===== src/rtl/operand_bypass_rf.sv =====
// Register file plus operand-resolution stage: forwards the youngest in-flight value, stalls on
// unproduced data and holds operands for EX in a valid/ready slot. Option: OPERAND_BYPASS_STALL_COUNT_EN.
module operand_bypass_rf #(
    parameter int XLEN    = 32,
    parameter int NREG    = 32,
    parameter int NUM_RD  = 2,
    parameter int NUM_FWD = 3,
    localparam int AW     = $clog2(NREG),
    localparam int FW     = (NUM_FWD > 0) ? NUM_FWD : 1
) (
    input  logic                   clk_i,
    input  logic                   reset_i,
    input  logic                   req_valid_i,
    output logic                   req_ready_o,
    input  logic [NUM_RD*AW-1:0]   req_addr_i,
    input  logic [FW-1:0]          fwd_en_i,
    input  logic [FW-1:0]          fwd_valid_i,
    input  logic [FW*AW-1:0]       fwd_addr_i,
    input  logic [FW*XLEN-1:0]     fwd_data_i,
    input  logic                   wb_en_i,
    input  logic [AW-1:0]          wb_addr_i,
    input  logic [XLEN-1:0]        wb_data_i,
    output logic                   rsp_valid_o,
    input  logic                   rsp_ready_i,
    output logic [NUM_RD*XLEN-1:0] rsp_data_o,
    output logic                   stall_o,
    output logic [31:0]            stall_count_o
);

    logic [XLEN-1:0]        rf [NREG];
    logic [NUM_RD*XLEN-1:0] resolved;
    logic [NUM_RD-1:0]      port_hazard;
    logic                   hazard;
    logic                   slot_free;
    logic                   accept;
    logic                   rsp_valid_q;
    logic [NUM_RD*XLEN-1:0] rsp_data_q;

    // Architectural state; register 0 is never written so it stays at its reset value.
    always_ff @(posedge clk_i or negedge reset_i) begin
        if (!reset_i) begin
            // NOTE: the whole register file is reset, so it maps to flops rather than a RAM macro.
            for (int r = 0; r < NREG; r++) begin
                rf[r] <= '0;
            end
        end else if (wb_en_i && wb_addr_i != '0) begin
            rf[wb_addr_i] <= wb_data_i;
        end
    end

    for (genvar k = 0; k < NUM_RD; k++) begin : g_port
        logic [AW-1:0]   addr;
        logic [XLEN-1:0] data;
        logic            haz;
        logic            hit;

        assign addr = req_addr_i[k*AW +: AW];

        // The first matching bypass slot owns the register: if its data is not ready we stall
        // rather than fall through to an older, stale producer.
        always_comb begin
            // NOTE: every variable gets a default before any branch, so no latch is inferred.
            data = '0;
            haz  = 1'b0;
            hit  = (addr == '0);
            for (int j = 0; j < NUM_FWD; j++) begin
                if (!hit && fwd_en_i[j] && fwd_addr_i[j*AW +: AW] == addr) begin
                    hit = 1'b1;
                    if (fwd_valid_i[j]) begin
                        data = fwd_data_i[j*XLEN +: XLEN];
                    end else begin
                        haz = 1'b1;
                    end
                end
            end
            if (!hit) begin
                if (wb_en_i && wb_addr_i == addr) begin
                    data = wb_data_i;
                end else begin
                    data = rf[addr];
                end
            end
        end

        assign resolved[k*XLEN +: XLEN] = data;
        assign port_hazard[k]           = haz;
    end

    if (NUM_FWD == 0) begin : g_no_fwd
        logic unused_fwd;
        assign unused_fwd = ^{fwd_en_i, fwd_valid_i, fwd_addr_i, fwd_data_i};
    end

    assign hazard      = |port_hazard;
    assign slot_free   = !rsp_valid_q || rsp_ready_i;
    assign req_ready_o = slot_free && !hazard;
    assign accept      = req_valid_i && req_ready_o;
    assign stall_o     = req_valid_i && hazard;

    // Output slot: EMPTY/FULL is carried by rsp_valid_q itself.
    always_ff @(posedge clk_i or negedge reset_i) begin
        if (!reset_i) begin
            rsp_valid_q <= 1'b0;
            rsp_data_q  <= '0;
        end else if (accept) begin
            // NOTE: state registers use non-blocking assignments so all flops update together.
            rsp_valid_q <= 1'b1;
            rsp_data_q  <= resolved;
        end else if (rsp_ready_i) begin
            rsp_valid_q <= 1'b0;
        end
    end

    assign rsp_valid_o = rsp_valid_q;
    assign rsp_data_o  = rsp_data_q;

`ifdef OPERAND_BYPASS_STALL_COUNT_EN
    logic [31:0] stall_cnt_q;

    always_ff @(posedge clk_i or negedge reset_i) begin
        if (!reset_i) begin
            stall_cnt_q <= '0;
        end else if (stall_o && stall_cnt_q != 32'hFFFF_FFFF) begin
            stall_cnt_q <= stall_cnt_q + 32'd1;
        end
    end

    assign stall_count_o = stall_cnt_q;
`else
    assign stall_count_o = 32'd0;
`endif

endmodule

===== config.mk =====
export PLATFORM = asap7
export DESIGN_NAME = operand_bypass_rf
export DESIGN_NICKNAME = d
export VERILOG_FILES = /design/src/rtl/operand_bypass_rf.sv
export SDC_FILE = /design/constraint.sdc
export NUM_CORES = 2
export LEC_CHECK = 0
export BUFFER_PORTS_ARGS = -buffer_cell BUFx2_ASAP7_75t_R
export CORE_ASPECT_RATIO = 0.5
export CORE_UTILIZATION = 45
export CORNER = BC
export CTS_CLUSTER_DIAMETER = 25
export DETAILED_ROUTE_END_ITERATION = 6
export PLACE_DENSITY = 0.72
export SLEW_MARGIN = 20
export SYNTH_ARGS = -nofsm -noshare
export SYNTH_HDL_FRONTEND = slang
export SYNTH_SLANG_ARGS = --single-unit
export TNS_END_PERCENT = 5

===== constraint.sdc =====
# times in ps, capacitances in fF
create_clock -name clk_i -period 330 [get_ports clk_i]
set_input_delay 49.5 -clock clk_i [delete_from_list [all_inputs] [get_ports clk_i]]
set_output_delay 49.5 -clock clk_i [all_outputs]
set_load 0.5 [all_outputs]

==> out/metrics.yaml <==
synthesis:
  ys_warn_count: 1
  ys_seq_elements: 1057
  yosysSeqAreaShare_pct: 40.2
  synthXorXnorAreaFrac_pct: 0.534
  netlist_area_um2: 996
  synth_compound_area_share_pct: 29.6
  synthArstFlopShare_pct: 100
  syn_avg_cell_area_um2: 0.132
  synthDistinctLibCells: 45
  yosys.area_share.simple_pct: 21.1
  synth_comb_area_leader: "compound AO/OA/AOI/OAI gates"
  synth_cells: 7552
  ys.flop_type: "DFFASRHQNx1"
  yosys.area_share.adder_pct: 0
job:
  drv_cap: 0
clock_tree:
  cts_inserted_buffers: 51
  cts-resized-gates: 0
  clkSinkCount: 1057
  cts_max_level: 2
  clock_latency_ps: 83
  cts_tree: "done"
  clkTransAtPathRegs_ps: 24
  root_buffer: "BUFx16f"
  clock_path_buffers: 3
global_routing:
  use_m4_pct: 6.81
  busiest_layer: "M2"
  grt_pass1_wl_um: 45200
  m2_usage_pct: 36.0
  grt_max_degree: 94
  track_usage_pct: 15.5
  grt_pass1_vias: 67307
  grt.overflow.total: 0
  m3_usage_pct: 30.5
detailed_routing:
  vias: 81579
  drt_wl_total_um: 32500
  dr.first_iter.drc_count: 2937
  drc: 0
  postRouteAntennaNets: 0
  first_pass_iters: 5
  viasPerCell: 8.99
  wl_per_cell_um: 3.58
setup_path:
  cp.depth: 9
  reg2reg_depth: 6
  endpoint_kind: "primary output"
  arrival_ps: 263
  crit_type: "in2out"
  cpLargestDelayFamily: "compound AO/OA/AOI/OAI gates"
  crit_chain: "BUFx8 > INVx3 > AO22x1 > OR4x1 > AND3x1 > OAI21x1 > OA211x2 > OA21x2 > BUFx2"
  critPathRequiredTime_ps: 281
  crit_slowest_cell: "OR4x1"
  startpoint_type: "primary input"
  max_stage_delay_ps: 32
  path_buf_inv: 3
  crit_fanout: 22
layout:
  final_common_cell: "AO21x1"
  area_growth_pct: 9.55
  diodes: 0
  nFillCells: 10987
  drive_gt1_share_pct: 26.1
  final_nets: 8834
  layout_common_cells: "1358 x AO21x1, 1057 x DFFASRHQNx1, 1057 x TIEHIx1"
die:
  die_area_mm2: 0.00242
  core_region_area_mm2: 0.00219
  die_w_um: 68.5
  row_count: 122
  initial_utilization_pct: 45.5
  io_pins: 268
  die_h_um: 35.3
sta:
  worstMarginPinSlew_ps: 287
  fin_tns_setup_ps: 0
  period_needed_ps: 313
  drv_slew: 0
  post-route-period-util_pct: 94.7
  finalSetupViolations: 0
  maxSlewHeadroom_pct: 10.4
  fin_worst_skew_ps: 7.61
  fmax_ghz: 3.20
  rsz0062_at_grt: "no"
  hold_violations: 0
hold_path:
  hold_depth: 4
  hp-class: "in2reg"
pwr:
  p_leak_nw: 567
  cellPowerDensity_mw_per_mm2: 15500
  power_w: 0.0169
  peakVddDrop_uv: 7890
run_status:
  status: "finished clean"
placed_design:
  dp.final_hpwl_um: 21900
  portBuffers: 235
  gp_congestion: 0.635
## where the power goes
part           internal (W)  switching, W
clock               0.00228       0.00182
sequential          0.00603       0.00123
combinational       0.00304       0.00250
total                0.0113       0.00555
## synth_stat cells (all sizes together) (28+ instances only)
cell type	n	area (um2)
AO21	1358	119
DFFASRHQN	1057	401
NOR2	1048	91.7
BUF	793	62.0
NAND2	681	59.6
OA211	608	70.9
INV	531	23.3
OA21	349	35.6
AND2	260	22.7
AND3	130	11.5
OR3	119	10.4
AO221	83	12.1
AO32	63	7.35
AOI22	50	7.29
OR4	47	4.80
OAI21	45	5.25
OA31	44	9.62
OR2	40	3.50
OA222	39	6.82
AOI221	37	7.55
OR5	28	3.27
## sequential cells by signal, summed over array words and instances, names as in the netlist
register	cells
rsp_valid_o	1
rf	992
rsp_data_o	64
## worst paths after layout
check | slack (ps) | from | endpoint
min in group asynchronous | 21 | reset_i | rf[310]
max in group asynchronous | 176 | reset_i | rf[429]
hold reg to reg | 39 | rsp_data_o[12] | rsp_data_o[12]
setup reg to reg | 93 | rsp_valid_o | rsp_data_o[17]
hold / removal | 13 | fwd_data_i[17] | rsp_data_o[49]
setup / recovery | 17 | req_addr_i[0] | req_ready_o
## what timing repair did
action / in CTS / in global routing
setup buffers: 0 / 0
endpoints found under the hold margin: 137 / 0
hold buffers: 142 / 0
## layer usage
metal	vias up	wire [um]	part of all wire (%)
M1	27018	-	-
M2	44806	9560	29
M3	8844	15000	46
M4	864	6770	21
M5	41	1010	3.1
M6	6	89	0.27
M7	-	0	0
## kinds of logic (layout without fill, tap and decap cells)
kind of cell    count (synthesis)  count (layout)
flops                        1057            1057
buf+inv                      1324            1388
simple gates                 2372            2372
xor+xnor                       33              33
compound gates               2764            2764
other cells                     2            1089
## through the flow
step	cell area, um2	util (%)	cells	setup slack [ps]	hold slack, ps
finish	1090	49.8	9071	17.4	12.8
global route	1090	49.8	9071	12.6	6.43
CTS	1090	49.8	9069	22.3	0.238
detailed placement	1050	48.1	8836	19.6	38.7
global placement	1050	48.1	8836	20.9	38.4
floorplan	1040	-	8639	57.5	32.6
## cell type report
| cell class | instances | area (um2) | area share (%) |
|---|---|---|---|
| clock inverter | 24 | 2.45 | 0.224 |
| inverter | 531 | 23.4 | 2.14 |
| sequential | 1057 | 401 | 36.7 |
| tap | 368 | 10.7 | 0.983 |
| clock buffer | 67 | 24.5 | 2.24 |
| tie | 1089 | 47.6 | 4.36 |
| multi-input combinational | 5169 | 510 | 46.7 |
| timing repair buffer | 766 | 71.8 | 6.58 |
## worst reg2reg max path, stage by stage, from the launching register on
cell,delay [ps]
DFFASRHQNx1,53
OA21x2,22
OA211x2,34
NAND2x2,17
BUFx6f,19
OA31x2,65
BUFx2,13
Note: power is estimated with default switching activity, not from simulation.
